## config.mk

```make
export PLATFORM = asap7
export DESIGN_NAME = debounce_bank
export DESIGN_NICKNAME = d
export VERILOG_FILES = /design/src/rtl/debounce_pkg.sv /design/src/rtl/debounce_chan.sv /design/src/rtl/debounce_bank.sv
export SDC_FILE = /design/constraint.sdc
export NUM_CORES = 1
export LEC_CHECK = 0
export BUFFER_PORTS_ARGS = -buffer_cell BUFx2_ASAP7_75t_R
export CAP_MARGIN = 25
export CORE_MARGIN = 2.5
export CORE_UTILIZATION = 53
export CORNER = TC
export CTS_BUF_LIST = BUFx8_ASAP7_75t_R
export CTS_CLUSTER_SIZE = 12
export DETAILED_ROUTE_END_ITERATION = 16
export GPL_ROUTABILITY_DRIVEN = 0
export PLACE_DENSITY = 0.83
export SYNTH_ARGS = -nofsm -noshare
export SYNTH_HDL_FRONTEND = slang
export SYNTH_HIERARCHICAL = 1
export SYNTH_MINIMUM_KEEP_SIZE = 0
export SYNTH_SLANG_ARGS = --single-unit
```

## constraint.sdc

```tcl
# times in ps, capacitances in fF
create_clock -name clk -period 480 [get_ports clk]
set_clock_uncertainty 10 [all_clocks]
set_input_delay 72 -clock clk [delete_from_list [all_inputs] [get_ports clk]]
set_output_delay 72 -clock clk [all_outputs]
set_load 0.5 [all_outputs]
```

## src/rtl/debounce_pkg.sv

```systemverilog
// Shared constants and helpers for the debounce bank.
// Threshold clamp keeps a zero threshold behaving as one sample.
package debounce_pkg;

  localparam int CNT_W_DEF  = 8;
  localparam int SYNC_DEPTH = 2;

  function automatic logic [15:0] th_clamp(input logic [15:0] th);
    return (th == 16'd0) ? 16'd1 : th;
  endfunction

endpackage

```

## src/rtl/debounce_chan.sv

```systemverilog
// One debounce channel: synchronizer, stability counter, commit,
// edge pulses and sticky change flag.
module debounce_chan
  import debounce_pkg::*;
#(
  parameter int   CNT_W     = CNT_W_DEF,
  parameter logic RST_LEVEL = 1'b1
) (
  input  logic             clk,
  input  logic             rst_n,
  input  logic             in_raw,
  input  logic             cfg_en,
  input  logic [CNT_W-1:0] cfg_th_rise,
  input  logic [CNT_W-1:0] cfg_th_fall,
  input  logic             chg_clr,
  output logic             out,
  output logic             rise_pulse,
  output logic             fall_pulse,
  output logic             chg_sticky
);

  logic [SYNC_DEPTH-1:0] sync_q;
  logic                  sync;
  logic [CNT_W-1:0]      cnt_q;
  logic [CNT_W-1:0]      cnt_d;
  logic [CNT_W-1:0]      th_sel;
  logic [16:0]           th_eff;
  logic [16:0]           cnt_nxt;
  logic                  commit;

  assign sync    = sync_q[SYNC_DEPTH-1];
  assign th_sel  = out ? cfg_th_fall : cfg_th_rise;
  assign th_eff  = {1'b0, th_clamp(16'(th_sel))};
  assign cnt_nxt = 17'(cnt_q) + 17'd1;

  // Shift the raw input through the synchronizer chain.
  always_ff @(posedge clk or negedge rst_n) begin
    if (!rst_n) begin
      sync_q <= {SYNC_DEPTH{RST_LEVEL}};
    end else begin
      sync_q <= {sync_q[SYNC_DEPTH-2:0], in_raw};
    end
  end

  // Decide whether to count, restart, or commit the new level.
  always_comb begin
    cnt_d  = '0;
    commit = 1'b0;
    if (sync != out) begin
      if (!cfg_en || cnt_nxt >= th_eff) begin
        commit = 1'b1;
      end else begin
        cnt_d = cnt_nxt[CNT_W-1:0];
      end
    end
  end

  // Register level, counter, pulses and sticky flag.
  always_ff @(posedge clk or negedge rst_n) begin
    if (!rst_n) begin
      cnt_q      <= '0;
      out        <= RST_LEVEL;
      rise_pulse <= 1'b0;
      fall_pulse <= 1'b0;
      chg_sticky <= 1'b0;
    end else begin
      cnt_q      <= cnt_d;
      out        <= commit ? sync : out;
      rise_pulse <= commit & sync;
      fall_pulse <= commit & ~sync;
      chg_sticky <= commit | (chg_sticky & ~chg_clr);
    end
  end

endmodule

```

## src/rtl/debounce_bank.sv

```systemverilog
// Bank of independent debounce channels sharing one threshold pair.
// Every channel is a separate debounce_chan instance.
module debounce_bank
  import debounce_pkg::*;
#(
  parameter int              N_CH      = 8,
  parameter int              CNT_W     = CNT_W_DEF,
  parameter logic [N_CH-1:0] RST_LEVEL = '1
) (
  input  logic             clk,
  input  logic             rst_n,
  input  logic [N_CH-1:0]  in_raw,
  input  logic [N_CH-1:0]  cfg_en,
  input  logic [CNT_W-1:0] cfg_th_rise,
  input  logic [CNT_W-1:0] cfg_th_fall,
  output logic [N_CH-1:0]  out,
  output logic [N_CH-1:0]  rise_pulse,
  output logic [N_CH-1:0]  fall_pulse,
  output logic [N_CH-1:0]  chg_sticky,
  input  logic [N_CH-1:0]  chg_clr
);

  for (genvar g = 0; g < N_CH; g++) begin : g_ch
    debounce_chan #(
      .CNT_W     (CNT_W),
      .RST_LEVEL (RST_LEVEL[g])
    ) u_chan (
      .clk         (clk),
      .rst_n       (rst_n),
      .in_raw      (in_raw[g]),
      .cfg_en      (cfg_en[g]),
      .cfg_th_rise (cfg_th_rise),
      .cfg_th_fall (cfg_th_fall),
      .chg_clr     (chg_clr[g]),
      .out         (out[g]),
      .rise_pulse  (rise_pulse[g]),
      .fall_pulse  (fall_pulse[g]),
      .chg_sticky  (chg_sticky[g])
    );
  end

endmodule

```

==> key figures, run 1 <==
Synthesis
  • Flops & latches, synth: 112
  • FFs w/ async S/R, synth: 100%
  • Avg Cell Area, Syn: roughly 0.13 um^2
  • Synth warnings: 40
  • Area leader, netlist: DFFASRHQNx1
  • Commonest cells in the netlist: DFFASRHQNx1, AND2x2, AO21x1, INVx1, OAI21x1
  • Seq/Total Area, Yosys: 33.7%
  • Main synth FF type: DFFASRHQNx1
  • Most common cell in the netlist: DFFASRHQNx1
  • Yosys cell types: 30
  • Synthesized instance count: ~940
  • Synth top area share: about a third
  • Most area-consuming cells after synthesis: DFFASRHQNx1, AND2x2, AO21x1, XNOR2x2, XOR2x2
  • Mapped Area: around 130 um^2

Critical path
  • Worst setup endpoint: g_ch[7].u_chan/cnt_q[1]
  • Worst setup SP type: flip-flop
  • Buffer and inverter count on the worst path: 0
  • CP required: 523 ps
  • Worst-path cell chain: OR5x1 -> OR2x6 -> XNOR2x1 -> AO21x1 -> OA211x2 -> AO32x1 -> OA21x2 -> AND2x2
  • Register-to-register setup slack: between 70 and 80 ps
  • Crit path largest cell delay: slightly below 90 ps
  • CP Depth: 8
  • Top Family by Delay on Critical Path: simple AND/OR/NAND/NOR gates
  • Slowest CP cell: DFFASRHQNx1
  • Reg2reg end: g_ch[7].u_chan/cnt_q[1]
  • Crit path arrival time: around 450 ps
  • FF-to-FF Start: g_ch[7].u_chan/cnt_q[2]
  • R2r worst-path depth: 8
  • CP Class: flip-flop to flip-flop
  • Worst Setup SP: g_ch[7].u_chan/cnt_q[2]
  • CP Max Fanout: 8
  • CP Capture Type: flip-flop

Routing
  • Iteration-0 DRC Markers: 246
  • Total wire length: around 2500 um
  • Vias: 9138
  • Final ANT Viol Nets: 0
  • Via/cell ratio: 7.48
  • Router iterations before antenna repair: 4
  • Residual DRC: 0
  • WL/cell: 2.05 um

Clock network
  • TritonCTS clock tree: built
  • TritonCTS Buffers: 9
  • Clock Latency Late Sink: between 50 and 60 ps
  • Clk buf depth: 2
  • # H-tree levels: 3
  • PostCTS Resize Cnt: 0
  • Root Buffer: BUFx8
  • Reg clk slew, reported paths: approximately 21 ps
  • CTS sink count: 112

Timing
  • Worst slew pin tran: 150 ps
  • RSZ-0062 raised after global routing: no
  • Final setup viols: 0
  • Max_slew headroom: 53.0%
  • Worst hold slack: 3.52 ps
  • Min Clock Period, post-route: 409 ps
  • Fin Setup TNS: 0 ps
  • Slew Limit Fails: 0
  • Fmax: 2.45 GHz
  • Final period util: 85.1%
  • Final Hold Vio Count: 0

GRT
  • Largest net degree at the start of global routing: 38
  • First-pass GRT wire length: 4010 um
  • Vias in the first global route: 8161
  • GRT Total Usage: 7.20%
  • Total gr overflow: 0

Cells and area
  • Share of cells above drive strength 1: 38.0%
  • Fin util: 60.4%
  • Final #Nets: 1147
  • Area Overhead vs Synth: 11.1%
  • Ant. Diodes: 0

Floorplanning
  • Starting Density: 54.4%
  • Die Area: 417 um^2
  • Cell row count: 56
  • CORE AREA: about 230 um^2
  • Io pins: 74
  • Die height: 20.4 um
  • Die X: 20.4 um

Power and ir drop
  • Combinational group share of total power: between 60% and 70%
  • Sw frac: a little over two fifths
  • Internal power: 730 uW
  • Worst vdd ir: 3.85 mV
  • Part of the power in the clock network: 14.6%
  • Final Total Pwr: 1260 uW
  • P_sw: 524 uW
  • Total power divided by cell area: about 9000 nW/um^2
  • Sequential Power Share: 23.2%
  • Leakage power: 0.105 uW

Hold path
  • HP Class: primary input to flip-flop

Run status
  • Status: finished, final reports clean

Job
  • Max Cap Violations: 0

Placement
  • I/O Buffers: 73
  • DP Wirelength: ~1800 um
## sequential cells by signal (all words and copies together) (netlist names)
signal,flops
g_ch.u_chan/cnt_q,64
g_ch.u_chan/sync_q,16
g_ch.u_chan/chg_sticky,8
g_ch.u_chan/fall_pulse,8
g_ch.u_chan/out,8
g_ch.u_chan/rise_pulse,8
## kinds of logic after synthesis
| kind of cell | count (synthesis) | share of synthesized area (%) |
|---|---|---|
| adders and majority gates | 8 | 0.833 |
| AOI/OAI and AO/OA | 272 | 24.1 |
| other | 8 | 0.278 |
| xor gates and xnor gates | 96 | 12.4 |
| buffers and inverters | 144 | 6.66 |
| DFF | 112 | 33.7 |
| and+or+nand+nor | 296 | 22.0 |
## worst min path at each step
stage,from,endpoint,cells past startpoint
floorplan,rst_n,g_ch[0].u_chan/out,0
global placement,g_ch[1].u_chan/sync_q[0],g_ch[1].u_chan/sync_q[1],1
detailed placement,g_ch[2].u_chan/sync_q[0],g_ch[2].u_chan/sync_q[1],1
CTS,in_raw[6],g_ch[6].u_chan/sync_q[0],1
global route,in_raw[1],g_ch[1].u_chan/sync_q[0],1
finish,in_raw[7],g_ch[7].u_chan/sync_q[0],1
## per-layer routing
| metal | wire length, um | global-route usage, % | vias to the layer above |
|---|---|---|---|
| M1 | - | - | 3483 |
| M2 | 880 | 16.7 | 4984 |
| M3 | 1240 | 14.5 | 614 |
| M4 | 307 | 1.89 | 53 |
| M5 | 81 | 1.97 | 2 |
| M6 | 0 | 0 | 2 |
| M7 | 0 | 0 | - |
## cell type report
| type | count | area, um^2 |
|---|---|---|
| multi-input cells | 672 | 74.9 |
| fillers | 1237 | 91.8 |
| inverters | 96 | 4.20 |
| clock buffers | 11 | 1.92 |
| repair buffers | 102 | 7.96 |
| tie cells | 112 | 4.90 |
| well taps | 112 | 3.27 |
| clock inverters | 5 | 0.481 |
| flip-flops and latches | 112 | 42.5 |
## repair_timing
item / 4_1_cts / 5_1_grt
hold buffers: 0 / 2
hold endpoints to repair: 0 / 2
setup buffers: 0 / 0
## per-stage QoR
step                cell area, um^2  cells  worst slack (ps)
floorplan                       131   1040               104
global placement                138   1204              76.7
detailed placement              138   1204              75.7
CTS                             140   1220              72.5
global route                    140   1222              63.3
finish                          140   1222              71.3
## placed cells by master, fill, tap and decap left out, types with 11 or more instances in the layout
master and instances:
BUFx2 74, BUFx3 26, XOR2x2 40, AO32x1 16, AO21x1 96, OA211x2 32
AO221x1 24, OR2x2 16, OAI21x1 48, OR3x1 32, AND2x2 104, OR5x1 16
OR4x1 24, NAND2x1 16, XNOR2x2 40, TIEHIx1 112, AND4x1 16, XNOR2x1 16
NOR2x1 16, DFFASRHQNx1 112, BUFx8 11, OA21x2 32, INVx1 96, AND3x1 40
## power groups by stage
stage,clock network (uW),registers (uW),logic [uW]
6_report,183,292,780
5_1_grt,192,295,820
4_1_cts,184,292,780
3_5_place_dp,0,298,778
3_3_place_gp,0,297,768
2_1_floorplan,0,299,661
Power figures use the tool's default switching activity.
==> inputs of run 2 (changes only) <==
--- a/config.mk
+++ b/config.mk
@@ -5,7 +5,6 @@
 export SDC_FILE = /design/constraint.sdc
 export NUM_CORES = 1
 export LEC_CHECK = 0
-export BUFFER_PORTS_ARGS = -buffer_cell BUFx2_ASAP7_75t_R
 export CAP_MARGIN = 25
 export CORE_MARGIN = 2.5
 export CORE_UTILIZATION = 53
@@ -13,8 +12,9 @@
 export CTS_BUF_LIST = BUFx8_ASAP7_75t_R
 export CTS_CLUSTER_SIZE = 12
 export DETAILED_ROUTE_END_ITERATION = 16
+export DONT_BUFFER_PORTS = 1
 export GPL_ROUTABILITY_DRIVEN = 0
-export PLACE_DENSITY = 0.83
+export PLACE_DENSITY = 0.8
 export SYNTH_ARGS = -nofsm -noshare
 export SYNTH_HDL_FRONTEND = slang
 export SYNTH_HIERARCHICAL = 1
==> run 2 against run 1 <==
Maximum frequency is 0.64% lower. Sequential share of layout area is 1.1 points higher. Cell count is 5.2% lower. Clock power is 10% lower. Count of clock-buffer cells in the layout is 1 lower. Via count is 2.2% lower. First-iteration DRC count is 44% higher. Power is 4.8% lower. Sequential power hardly changed. Hold slack better by 0.74 ps. Core utilization is 2.2 points lower. Register-to-register slack worse by 3 ps.
==> key figures, run 2 (synthesis results as in run 1) <==
Timing
  • RSZ-0062 raised after global routing: no
  • Worst hold slack: ~4.3 ps
  • Final WS setup: 68.6 ps
  • Fmax: ~2.4 GHz
  • Min Clock Period, post-route: 411 ps
  • Max_slew headroom: 39.5%
  • Worst slew pin tran: 194 ps
  • Final period util: 85.7%
  • Slew Limit Fails: 0
  • Final setup viols: 0
  • Final Hold Vio Count: 0
  • Fin Setup TNS: 0 ps

Critical path
  • Crit path arrival time: roughly 450 ps
  • Reg2reg end: g_ch[7].u_chan/cnt_q[1]
  • CP Class: flip-flop to flip-flop
  • CP Max Fanout: 8
  • CP required: around 520 ps
  • Worst-path cell chain: OR5x1 -> OR2x6 -> XNOR2x1 -> AO21x1 -> OA211x2 -> AO32x1 -> OA21x2 -> AND2x2
  • Register-to-register setup slack: about 69 ps
  • Buffer and inverter count on the worst path: 0
  • R2r worst-path depth: 8
  • CP Capture Type: flip-flop
  • Worst setup SP type: flip-flop
  • Slowest CP cell: DFFASRHQNx1
  • Top Family by Delay on Critical Path: simple AND/OR/NAND/NOR gates
  • Crit path largest cell delay: 86 ps
  • FF-to-FF Start: g_ch[7].u_chan/cnt_q[2]

Clock network
  • Clk buf depth: 2
  • TritonCTS Buffers: 9
  • Cts hold-fix bufs: 10
  • Clock Latency Late Sink: 58 ps
  • TritonCTS clock tree: built
  • CTS sink count: 112
  • Root Buffer: BUFx8
  • # H-tree levels: 3
  • Setup Fix Bufs, Post-CTS: 0
  • Reg clk slew, reported paths: between 20 and 25 ps

Routing
  • Via/cell ratio: slightly below 8
  • Total wire length: between 2000 and 3000 um
  • Iteration-0 DRC Markers: 355
  • Residual DRC: 0
  • Final ANT Viol Nets: 0
  • Router iterations before antenna repair: 4
  • Vias: 8933
  • WL/cell: 2.19 um

Cells and area
  • Final #Nets: 1084
  • Most frequent cells in the layout: DFFASRHQNx1, TIEHIx1, AND2x2, INVx1, AO21x1
  • Area Overhead vs Synth: 7.12%
  • Biggest register: g_ch.u_chan/cnt_q
  • Max FFs per register: 64
  • Share of cells above drive strength 1: 34.0%
  • Ant. Diodes: 0
  • Top Registers: g_ch.u_chan/cnt_q x64, g_ch.u_chan/sync_q x16

Run status
  • Status: finished, final reports clean

Power and ir drop
  • Sw frac: 41.7%
  • P_sw: 498 uW
  • Sequential Power Share: 24.4%
  • Internal power: roughly 700 uW
  • Part of the power in the clock network: 13.7%
  • Combinational group share of total power: 61.9%
  • Total power divided by cell area: 8850 nW/um^2
  • Leakage power: 0.0997 uW
  • Worst vdd ir: 3.40 mV

GRT
  • First-pass GRT wire length: about 3900 um
  • Largest net degree at the start of global routing: 96
  • Total gr overflow: 0
  • GRT Total Usage: about 7.1%
  • Vias in the first global route: 7721

Floorplanning
  • Die X: 20.4 um
  • Die height: 20.4 um
  • Die Area: 417 um^2
  • Io pins: 74
  • Starting Density: 54.4%
  • Cell row count: 56
  • CORE AREA: 232 um^2

Placement
  • Pre-CTS WS: roughly 75 ps
  • I/O Buffers: 0
  • DP Wirelength: 1750 um

Hold path
  • Hold depth: 1
  • Hold_sp: in_raw[1]
  • Worst hold endpoint: g_ch[1].u_chan/sync_q[0]
  • HP Class: primary input to flip-flop

Job
  • Max Cap Violations: 0
run 2: cell types whose count changed in the layout (fill, tap and decap cells not counted):
| cell | delta |
|---|---|
| INVx4 | +1 |
| INVx3 | -1 |
| INVx1 | +2 |
| BUFx6f | -2 |
| INVx2 | +1 |
| INVx5 | -1 |
| BUFx3 | -1 |
| BUFx2 | -61 |
| INVx6 | -2 |
run 2: how the worst max path moves through the flow:
stage | start | end | slack (ps) | cells past startpoint
after floorplan | g_ch[0].u_chan/cnt_q[2] | g_ch[0].u_chan/cnt_q[1] | 104 | 10
after global placement | g_ch[0].u_chan/cnt_q[2] | g_ch[0].u_chan/cnt_q[1] | 78 | 8
after detailed placement | g_ch[1].u_chan/cnt_q[2] | g_ch[1].u_chan/cnt_q[1] | 75 | 8
after CTS | g_ch[1].u_chan/cnt_q[2] | g_ch[1].u_chan/cnt_q[7] | 72 | 8
after global routing | g_ch[7].u_chan/cnt_q[2] | g_ch[7].u_chan/cnt_q[1] | 58 | 8
final | g_ch[7].u_chan/cnt_q[2] | g_ch[7].u_chan/cnt_q[1] | 69 | 8
run 2: layout make-up:
cell class	instances	area [um^2]
Clock buffer	10	1.75
Clock inverter	5	0.306
Fill cell	1163	96.8
Inverter	96	4.20
Multi-Input combinational cell	672	74.9
Sequential cell	112	42.5
Tap cell	112	3.27
Tie cell	112	4.90
Timing Repair Buffer	39	3.31
run 2: stage by stage:
step | total power [uW] | util (%) | cells | cell area (um^2)
4_1_cts | 1200 | 58.1 | 1154 | 135
5_1_grt | 1240 | 58.2 | 1158 | 135
6_report | 1200 | 58.2 | 1158 | 135
3_3_place_gp | 1020 | 56.9 | 1129 | 132
3_5_place_dp | 1030 | 56.9 | 1129 | 132
2_1_floorplan | 960 | - | 1040 | 131
run 2: worst register-to-register path: stages (launching register included):
cell and delay [ps]:
DFFASRHQNx1 86, OR5x1 79, OR2x6 38, XNOR2x1 23, AO21x1 23, OA211x2 38, AO32x1 40, OA21x2 39
AND2x2 28
run 2: metal layers:
layer,global-route usage [%],vias up,wire length [um]
M7,0,-,0
M6,0,0,0
M5,1.62,0,75
M4,2.93,57,325
M3,14.2,587,1240
M2,15.8,4931,890
M1,-,3358,-
run 2: power groups by stage:
| stage | registers [uW] | logic (uW) | clock network (uW) |
|---|---|---|---|
| after CTS | 292 | 738 | 168 |
| after detailed placement | 298 | 728 | 0 |
| after global routing | 295 | 773 | 175 |
| after global placement | 296 | 720 | 0 |
| final | 292 | 740 | 164 |
| after floorplan | 299 | 661 | 0 |
